<file path="src/rtl/aud_pkg.sv">
// Shared types and constants for the I2S DAC transmitter.
// FSM encoding and frame constants live here.
package aud_pkg;

  localparam int DATA_W_DEF = 16;
  localparam int I2S_DELAY  = 1;

  typedef enum logic [2:0] {
    S_IDLE,
    S_WAIT_L,
    S_LEFT,
    S_WAIT_R,
    S_RIGHT
  } aud_state_e;

endpackage

</file>
<file path="src/rtl/aud_edge_sync.sv">
// Synchroniser plus history flop for one asynchronous codec clock.
// Level and edge outputs are registered together so they stay aligned.
module aud_edge_sync #(
  parameter int SYNC_STAGES = 2
) (
  input  logic i_clk,
  input  logic i_rst,
  input  logic i_pin,
  output logic o_level,
  output logic o_rise,
  output logic o_fall
);

  logic [SYNC_STAGES-1:0] r_sync;
  logic                   r_hist;
  logic                   r_rise;
  logic                   r_fall;
  logic                   w_now;

  assign w_now = r_sync[SYNC_STAGES-1];

  always_ff @(posedge i_clk) begin
    if (i_rst) begin
      r_sync <= '0;
      r_hist <= 1'b0;
      r_rise <= 1'b0;
      r_fall <= 1'b0;
    end else begin
      r_sync <= {r_sync[SYNC_STAGES-2:0], i_pin};
      r_hist <= w_now;
      r_rise <= w_now & ~r_hist;
      r_fall <= r_hist & ~w_now;
    end
  end

  assign o_level = r_hist;
  assign o_rise  = r_rise;
  assign o_fall  = r_fall;

endmodule

</file>
<file path="src/rtl/aud_i2s_tx.sv">
// Mono I2S transmitter for the WM8731 DAC path.
// Latches one sample per frame and sends it on both channels.
module aud_i2s_tx
  import aud_pkg::*;
#(
  parameter int DATA_W      = DATA_W_DEF,
  parameter int SYNC_STAGES = 2
) (
  input  logic              i_clk,
  input  logic              i_rst,
  input  logic              i_en,
  input  logic              i_bclk,
  input  logic              i_daclrck,
  input  logic [DATA_W-1:0] i_dac_data,
  output logic              o_aud_dacdat,
  output logic              o_sample_req,
  output logic              o_busy
);

  localparam int CW = $clog2(DATA_W + 1);
  // counter starts at the delay slot and ends after the last data bit
  localparam logic [CW-1:0] CNT0 = CW'(I2S_DELAY - 1);
  localparam logic [CW-1:0] LAST = CW'(DATA_W + I2S_DELAY - 1);

  aud_state_e        r_state;
  aud_state_e        w_state_nxt;
  logic [DATA_W-1:0] r_shift;
  logic [DATA_W-1:0] w_shift_nxt;
  logic [DATA_W-1:0] r_hold;
  logic [DATA_W-1:0] w_hold_nxt;
  logic [CW-1:0]     r_cnt;
  logic [CW-1:0]     w_cnt_nxt;
  logic              r_dat;
  logic              w_dat_nxt;
  logic              r_req;
  logic              w_req_nxt;
  logic              r_lrck_prev;
  logic              w_prev_nxt;

  logic w_bclk_fall;
  logic w_lrck;
  logic w_left_start;
  logic w_right_start;
  logic w_go_left;
  logic w_go_right;
  logic w_unused_bclk_lvl;
  logic w_unused_bclk_rise;
  logic w_unused_lrck_rise;
  logic w_unused_lrck_fall;

  aud_edge_sync #(.SYNC_STAGES(SYNC_STAGES)) u_bclk (
    .i_clk   (i_clk),
    .i_rst   (i_rst),
    .i_pin   (i_bclk),
    .o_level (w_unused_bclk_lvl),
    .o_rise  (w_unused_bclk_rise),
    .o_fall  (w_bclk_fall)
  );

  aud_edge_sync #(.SYNC_STAGES(SYNC_STAGES)) u_lrck (
    .i_clk   (i_clk),
    .i_rst   (i_rst),
    .i_pin   (i_daclrck),
    .o_level (w_lrck),
    .o_rise  (w_unused_lrck_rise),
    .o_fall  (w_unused_lrck_fall)
  );

  assign w_left_start  = ~w_lrck & r_lrck_prev;
  assign w_right_start = w_lrck & ~r_lrck_prev;

  always_ff @(posedge i_clk) begin
    if (i_rst) begin
      r_state     <= S_IDLE;
      r_shift     <= '0;
      r_hold      <= '0;
      r_cnt       <= '0;
      r_dat       <= 1'b0;
      r_req       <= 1'b0;
      r_lrck_prev <= 1'b0;
    end else begin
      r_state     <= w_state_nxt;
      r_shift     <= w_shift_nxt;
      r_hold      <= w_hold_nxt;
      r_cnt       <= w_cnt_nxt;
      r_dat       <= w_dat_nxt;
      r_req       <= w_req_nxt;
      r_lrck_prev <= w_prev_nxt;
    end
  end

  always_comb begin
    w_state_nxt = r_state;
    w_shift_nxt = r_shift;
    w_hold_nxt  = r_hold;
    w_cnt_nxt   = r_cnt;
    w_dat_nxt   = r_dat;
    w_req_nxt   = 1'b0;
    w_prev_nxt  = r_lrck_prev;
    w_go_left   = 1'b0;
    w_go_right  = 1'b0;
    if (w_bclk_fall) begin
      w_prev_nxt = w_lrck;
      unique case (r_state)
        S_IDLE: begin
          w_dat_nxt = 1'b0;
          if (i_en) w_state_nxt = S_WAIT_L;
        end
        S_WAIT_L: begin
          if (!i_en) w_state_nxt = S_IDLE;
          else       w_go_left   = w_left_start;
        end
        S_WAIT_R: begin
          if (!i_en) w_state_nxt = S_IDLE;
          else       w_go_right  = w_right_start;
        end
        S_LEFT, S_RIGHT: begin
          // a new lrck edge cuts a short channel word off
          if (w_left_start || w_right_start) begin
            if (!i_en) begin
              w_dat_nxt   = 1'b0;
              w_state_nxt = S_IDLE;
            end else begin
              w_go_left  = w_left_start;
              w_go_right = w_right_start;
            end
          end else if (r_cnt == LAST) begin
            w_dat_nxt = 1'b0;
            if (!i_en)                w_state_nxt = S_IDLE;
            else if (r_state == S_LEFT) w_state_nxt = S_WAIT_R;
            else                      w_state_nxt = S_WAIT_L;
          end else begin
            w_dat_nxt   = r_shift[DATA_W-1];
            w_shift_nxt = r_shift << 1;
            w_cnt_nxt   = r_cnt + CW'(1);
          end
        end
        default: w_state_nxt = S_IDLE;
      endcase
      if (w_go_left) begin
        w_hold_nxt  = i_dac_data;
        w_shift_nxt = i_dac_data;
        w_req_nxt   = 1'b1;
        w_cnt_nxt   = CNT0;
        w_dat_nxt   = 1'b0;
        w_state_nxt = S_LEFT;
      end
      if (w_go_right) begin
        w_shift_nxt = r_hold;
        w_cnt_nxt   = CNT0;
        w_dat_nxt   = 1'b0;
        w_state_nxt = S_RIGHT;
      end
    end
  end

  assign o_aud_dacdat = r_dat;
  assign o_sample_req = r_req;
  assign o_busy       = (r_state != S_IDLE);

endmodule

</file>
<file path="config.mk">
export PLATFORM = asap7
export DESIGN_NAME = aud_i2s_tx
export DESIGN_NICKNAME = d
export VERILOG_FILES = /design/src/rtl/aud_pkg.sv /design/src/rtl/aud_edge_sync.sv /design/src/rtl/aud_i2s_tx.sv
export SDC_FILE = /design/constraint.sdc
export NUM_CORES = 1
export LEC_CHECK = 0
export BUFFER_PORTS_ARGS = -buffer_cell BUFx2_ASAP7_75t_R
export CORE_UTILIZATION = 35
export CORNER = TC
export DETAILED_ROUTE_END_ITERATION = 10
export GPL_TIMING_DRIVEN = 0
export HOLD_SLACK_MARGIN = 15.0
export SYNTH_ARGS = -nofsm -noshare
export SYNTH_HDL_FRONTEND = slang
export SYNTH_SLANG_ARGS = --single-unit
</file>
<file path="constraint.sdc">
# times in ps, capacitances in fF
create_clock -name i_clk -period 330 [get_ports i_clk]
set_clock_uncertainty 5 [all_clocks]
set_input_delay 99 -clock i_clk [delete_from_list [all_inputs] [get_ports i_clk]]
set_output_delay 99 -clock i_clk [all_outputs]
set_load 3 [all_outputs]
</file>
==> flow_summary.toml, run 1 <==
[power_and_ir_drop]
power.density_cell_area_nw_per_um2 = 6745
cellLeakagePower_nw = 45.41
ir_drop_mv = 2.247

[setup_path]
cp_top_family = "compound AO/OA/AOI/OAI gates"
criticalPathCategory = "flip-flop to flip-flop"
path_buf_inv = 1
worstPathCellList = "XOR2x2 > AND4x1 > AO21x2 > OAI21x1 > AOI21x1 > BUFx6f > OA211x2"
critical_path.startpoint_type = "flip-flop"
cp_max_fo = 10
slowest_stage_cell_on_the_critical_path = "DFFHQNx2_ASAP7_75t_R"
worstPathArrival_ps = 363
timing.critical_path.to_type = "flip-flop"
timing.critical_path.slowest_cell_delay_ps = 78
timing.critical_path.required_ps = 373

[timing]
timing.final.max_slew_violations = 0
timing.final.crit_share_pct = 96.98
timing.slew.headroom_pct = 78.60
slew_at_the_pin_with_the_worst_max_slew_slack_ps = 68.47
final_sum_of_negative_setup_slack_ps = 0
final-setup-viol-count = 0
max_clock_freq_ghz = 3.125
rsz0062_at_grt = "no"
total_count_of_hold_check_failures_in_the_final_report = 0
finalWorstPathRequiredPeriod_ps = 320.1

[yosys]
synth-warning-count = 1
ys_types = 34
asyncSetResetFlopFracSynth_pct = 0
dominantRegCellSynth = "DFFHQNx1_ASAP7_75t_R"
gate_count_after_technology_mapping = 311
number_of_nets_produced_by_synthesis = 332
syn_area_um2 = 40.15
ys_seq_area_share_pct = 36.31
yosys_register_bits = 50
avgSynthCellArea_um2 = 0.1291

[finish]
antennaDiodeCount = 0
flow.area_growth_from_synthesis_pct = 11.62
layout.nets = 362
post-route-cell-area_um2 = 44.82
fraction_of_layout_cells_with_a_size_suffix_above_1_pct = 35.48

[route]
detailedRoute.firstPassIterationCount = 4
dr_wl_m3_um = 378
routedLengthm2_um = 369
finalWirelength_um = 813
m4WireLength_um = 53
detail_route.vias_per_cell = 6.840
drt_first_iter_violations = 88
vias_post_dr = 2866
drt_drc_violations_left = 0
postRouteAntennaNets = 0
drt-wirelength-per-cell_um = 1.940

[placement]
post_dp_cell_area_um2 = 44.10
gp_congestion = 0.5456
buffer_ports.inserted = 23
post-dp-hpwl_um = 560.2

[global_route]
grt_pass1_wl_um = 1263
pin_count_of_the_biggest_net_entering_global_routing = 15
gr-usage-all-layers_pct = 5.982
grt_overflow = 0
first_global_vias = 2656

[cts]
hold_buffers = 0
cts-root-buf = "BUFx4_ASAP7_75t_R"
post_cts_setup_inserts = 0
worst_skew_pair.late_latency_ps = 59
clock_tree.htree_level_count = 2
clk_pin_slew_ps = 26
tritoncts.num_buffers = 5
clock_tree.buffer_depth = 2
cts.sinks = 50
post_cts_resize_count = 0
tritoncts = "done"

[die]
chipWidth_um = 12.71
design.die.area_um2 = 161.5
total_core_area_um2 = 112.0
start_util_pct = 35.85
fp.dieH_um = 12.71
num_ports = 24
row_count = 39

[run]
cap_violations = 0

[worst_hold_path]
worst_min_path_class = "flip-flop to flip-flop"

[run_status]
run_status = "finished clean"
## cells by family after synthesis
family	synth area share, %
AOI/OAI and AO/OA	31.23
DFF	36.31
xor gates and xnor gates	1.235
buffers and inverters	10.86
and+or+nand+nor	20.37
## synth_stat cells (2+ instances only)
library cell / instances / share of area (%)
AND2x2_ASAP7_75t_R: 5 / 1.1
AND3x1_ASAP7_75t_R: 3 / 0.65
AND4x1_ASAP7_75t_R: 2 / 0.51
AO211x2_ASAP7_75t_R: 2 / 1.2
AO21x1_ASAP7_75t_R: 37 / 8.1
AO221x1_ASAP7_75t_R: 7 / 2.5
AO32x1_ASAP7_75t_R: 2 / 0.58
AOI21x1_ASAP7_75t_R: 4 / 1.2
BUFx12f_ASAP7_75t_R: 2 / 1.3
BUFx2_ASAP7_75t_R: 10 / 1.8
BUFx3_ASAP7_75t_R: 3 / 0.65
BUFx4f_ASAP7_75t_R: 2 / 0.58
BUFx6f_ASAP7_75t_R: 8 / 2.9
DFFHQNx1_ASAP7_75t_R: 50 / 36
INVx1_ASAP7_75t_R: 33 / 3.6
NAND2x1_ASAP7_75t_R: 32 / 7.0
NOR2x1_ASAP7_75t_R: 11 / 2.4
NOR2x2_ASAP7_75t_R: 2 / 0.73
OA211x2_ASAP7_75t_R: 38 / 11
OA21x2_ASAP7_75t_R: 5 / 1.3
OAI21x1_ASAP7_75t_R: 5 / 1.5
OAI22x1_ASAP7_75t_R: 9 / 3.3
OR2x2_ASAP7_75t_R: 9 / 2.0
OR3x1_ASAP7_75t_R: 16 / 3.5
OR4x1_ASAP7_75t_R: 4 / 1.0
OR5x1_ASAP7_75t_R: 2 / 0.58
## per-stage QoR
stage               std cells  power [mW]  setup WS (ps)  hold slack, ps  utilization (%)
floorplan                 311      0.2096          25.39           43.86                -
global placement          412      0.2177         -21.09           44.09            39.37
detailed placement        412      0.2179         -21.73           44.35            39.37
CTS                       419      0.3039          10.56           43.05            40.00
global route              419      0.3091         0.4581           43.61            40.01
finish                    419      0.3023          9.950           43.22            40.01
## where the power goes
part           switching (mW)  internal (mW)  total [mW]
clock network          0.0578         0.0345      0.0923
registers             0.00227          0.181       0.184
logic                  0.0146         0.0118      0.0265
## area by class of cell
| type | count | area (um2) |
|---|---|---|
| Timing Repair Buffer | 23 | 1.677 |
| Sequential cell | 50 | 14.59 |
| Clock buffer | 6 | 0.6269 |
| Fill cell | 558 | 67.20 |
| Tap cell | 78 | 2.274 |
| Inverter | 33 | 1.443 |
| Clock inverter | 1 | 0.07290 |
| Multi-Input combinational cell | 203 | 21.21 |
| Buffer | 25 | 2.916 |
## layer usage
metal	GRT usage, %	vias to the layer above	part of all wire (%)
M7	0	-	0
M1	-	1154	-
M6	0	0	0
M5	1.009	0	1.5
M4	1.587	16	6.5
M3	11.45	140	46
M2	15.14	1556	45
## layout by cell type, fill, tap and decap left out, drive strengths merged
| cell | instances |
|---|---|
| BUF | 54 |
| DFFHQN | 50 |
| OA211 | 38 |
| AO21 | 38 |
| INV | 34 |
| NAND2 | 32 |
| OR3 | 16 |
| NOR2 | 13 |
| OR2 | 9 |
| OAI22 | 9 |
| AO221 | 7 |
| AND2 | 5 |
| OA21 | 5 |
| OAI21 | 5 |
| AOI21 | 4 |
| OR4 | 4 |
| AND3 | 3 |
| AND4 | 3 |
| OR5 | 2 |
| AO211 | 2 |
| AO32 | 2 |
| XOR2 | 2 |
| XNOR2 | 1 |
| AND5 | 1 |
| NOR3 | 1 |
| AOI211 | 1 |
## final timing paths
kind                               start                   endpoint  slack, ps  cells after the start
max             r_lrck_prev$_SDFFE_PP0P_    r_shift[0]$_SDFFE_PP0P_         10                      7
min          u_lrck.r_sync[1]$_SDFF_PP0_  u_lrck.o_level$_SDFF_PP0_         43                      1
max reg2reg     r_lrck_prev$_SDFFE_PP0P_    r_shift[0]$_SDFFE_PP0P_         10                      7
min reg2reg  u_lrck.r_sync[1]$_SDFF_PP0_  u_lrck.o_level$_SDFF_PP0_         43                      1
## state kept, by name (all words and copies together), names as in the netlist
name            cells
o_sample_req        1
r_state             3
u_lrck.o_level      1
r_hold             16
u_bclk.o_fall       1
r_lrck_prev         1
u_bclk.r_sync       2
u_bclk.o_level      1
r_shift            16
u_lrck.r_sync       2
r_cnt               5
o_aud_dacdat        1
## worst register-to-register path: cells and delay by family (launching register included)
family,cells,stage delay (ps)
AOI/OAI and AO/OA,4,107
xor gates and xnor gates,1,51
buffers and inverters,1,37
DFF,1,78
and+or+nand+nor,1,33
Power figures use the tool's default switching activity.
==> inputs of run 2 (changes only) <==
==> constraint.sdc (replaced) <==
# times in ps, capacitances in fF
create_clock -name i_clk -period 330 [get_ports i_clk]
set_clock_uncertainty 5 [all_clocks]
set_input_delay 33 -clock i_clk [delete_from_list [all_inputs] [get_ports i_clk]]
set_output_delay 33 -clock i_clk [all_outputs]
set_load 3 [all_outputs]
==> run 2 against run 1 <==
  * Non-clock buffer count up 30
  * Wire length is 1.1% higher
  * Critical path type unchanged
  * Total power increased by 1.9%
==> flow_summary.toml, run 2 (synthesis gave the netlist of run 1 again) <==
[finish]
layout.cells.most_common_list = "63 x BUFx2_ASAP7_75t_R, 49 x DFFHQNx1_ASAP7_75t_R, 38 x OA211x2_ASAP7_75t_R"
flow.area_growth_from_synthesis_pct = 17.07
reg.largest.list = "r_hold (16), r_shift (16), r_cnt (5)"
fraction_of_layout_cells_with_a_size_suffix_above_1_pct = 40.70
layout.filler_cells = 579
layout.cells.most_common = "BUFx2_ASAP7_75t_R"
antennaDiodeCount = 0
layout.nets = 392
final_core_occ_pct = 41.96
fin_cells = 449

[global_route]
first_global_vias = 2763
grt_pass1_wl_um = 1290
grt_overflow = 0
gr-usage-all-layers_pct = 6.102
pin_count_of_the_biggest_net_entering_global_routing = 15

[cts]
tritoncts.num_buffers = 5
tritoncts = "done"
clk_pin_slew_ps = 28
clock_tree.htree_level_count = 2
cts-root-buf = "BUFx4_ASAP7_75t_R"
clock_tree.buffer_depth = 2
cts.sinks = 50
worst_skew_pair.late_latency_ps = 58

[die]
total_core_area_um2 = 112.0
fp.dieH_um = 12.71
num_ports = 24
design.die.area_um2 = 161.5
chipWidth_um = 12.71
row_count = 39
start_util_pct = 35.85

[route]
postRouteAntennaNets = 0
drt-wirelength-per-cell_um = 1.831
drt_first_iter_violations = 77
finalWirelength_um = 822
drt_drc_violations_left = 0
vias_post_dr = 2950
detailedRoute.firstPassIterationCount = 4
detail_route.vias_per_cell = 6.570

[setup_path]
path_buf_inv = 1
cp_top_family = "compound AO/OA/AOI/OAI gates"
worstPathCellList = "XOR2x2 > AND4x1 > AO21x2 > OAI21x1 > AOI21x1 > BUFx6f > OA211x2"
critical_path.startpoint_type = "flip-flop"
timing.critical_path.slowest_cell_delay_ps = 78
worstPathArrival_ps = 363
timing.reg2reg.setup_slack_ps = 10
cp_max_fo = 10
criticalPathCategory = "flip-flop to flip-flop"
slowest_stage_cell_on_the_critical_path = "DFFHQNx2_ASAP7_75t_R"
timing.critical_path.required_ps = 372
timing.critical_path.to_type = "flip-flop"

[timing]
max_clock_freq_ghz = 3.122
timing.final.crit_share_pct = 97.06
final-setup-viol-count = 0
worst_hold_slack_ps = 16.23
total_count_of_hold_check_failures_in_the_final_report = 0
slew_at_the_pin_with_the_worst_max_slew_slack_ps = 67.91
timing.slew.headroom_pct = 78.78
finalWorstPathRequiredPeriod_ps = 320.3
rsz0062_at_grt = "no"
timing.final.max_slew_violations = 0
final_sum_of_negative_setup_slack_ps = 0

[worst_hold_path]
worst_min_path_class = "input pin to flip-flop"

[power_and_ir_drop]
ir_drop_mv = 2.248
power.density_cell_area_nw_per_um2 = 6552
cellLeakagePower_nw = 47.46
report.power.total_mw = 0.3080

[run]
cap_violations = 0

[placement]
placedCellCount = 412
buffer_ports.inserted = 23
gp_congestion = 0.5456
post-dp-hpwl_um = 560.2

[run_status]
run_status = "finished clean"
==> run 2: cell types whose count changed in the layout (fill, tap and decap cells not counted) <==
cell	delta
BUFx2_ASAP7_75t_R	+30
==> run 2: worst register-to-register path, stage delays in order (launching register included) <==
cell                  delay (ps)
DFFHQNx2_ASAP7_75t_R          78
XOR2x2_ASAP7_75t_R            51
AND4x1_ASAP7_75t_R            33
AO21x2_ASAP7_75t_R            20
OAI21x1_ASAP7_75t_R           18
AOI21x1_ASAP7_75t_R           38
BUFx6f_ASAP7_75t_R            37
OA211x2_ASAP7_75t_R           31
==> run 2: metrics by stage <==
| stage | instance area (um2) | worst slack, ps |
|---|---|---|
| after global routing | 47.01 | 0.7665 |
| after floorplan | 40.15 | 30.50 |
| final | 47.01 | 9.696 |
| after global placement | 44.10 | 9.708 |
| after CTS | 46.63 | 10.56 |
| after detailed placement | 44.10 | 8.214 |
==> run 2: cell type report <==
cell class	count	area (um2)	share of cell area, %
multi-input cells	203	21.21	45.13
flip-flops and latches	50	14.59	31.05
repair buffers	53	3.864	8.220
plain buffers	25	2.916	6.203
well taps	78	2.274	4.839
inverters	33	1.443	3.071
clock buffers	6	0.6269	1.334
clock inverters	1	0.07290	0.1551
==> run 2: per-layer routing <==
metal  GRT usage (%)  vias up  wire (um)  part of all wire (%)
M3             11.86      142        389                    47
M7                 0        -          0                     0
M5             1.009        0         10                   1.2
M1                 -     1214          -                     -
M2             15.41     1580        367                    45
M4             1.440       14         55                   6.7
M6                 0        0          0                     0
==> run 2: path summary, 6_finish.rpt <==
check | start | to | depth (start not counted)
max reg2reg | r_lrck_prev$_SDFFE_PP0P_ | r_shift[0]$_SDFFE_PP0P_ | 7
min | i_dac_data[1] | r_hold[1]$_SDFFE_PP0P_ | 3
min reg2reg | u_lrck.r_sync[1]$_SDFF_PP0_ | u_lrck.o_level$_SDFF_PP0_ | 1
max | r_lrck_prev$_SDFFE_PP0P_ | r_shift[0]$_SDFFE_PP0P_ | 7
==> run 2: where the power goes <==
part / internal, mW / leakage (nW) / switching (mW)
Sequential: 0.181 / 11.0 / 0.00227
Combinational: 0.0163 / 35.6 / 0.0160
Clock: 0.0345 / 0.810 / 0.0576
Total: 0.232 / 47.5 / 0.0759
==> run 2: what timing repair did <==
action / CTS / global route
endpoints found under the hold margin: 18 / 5
setup buffers: 0 / 0
setup endpoints to repair: 0 / 1
hold buffers: 25 / 5
resized for setup: 0 / 1
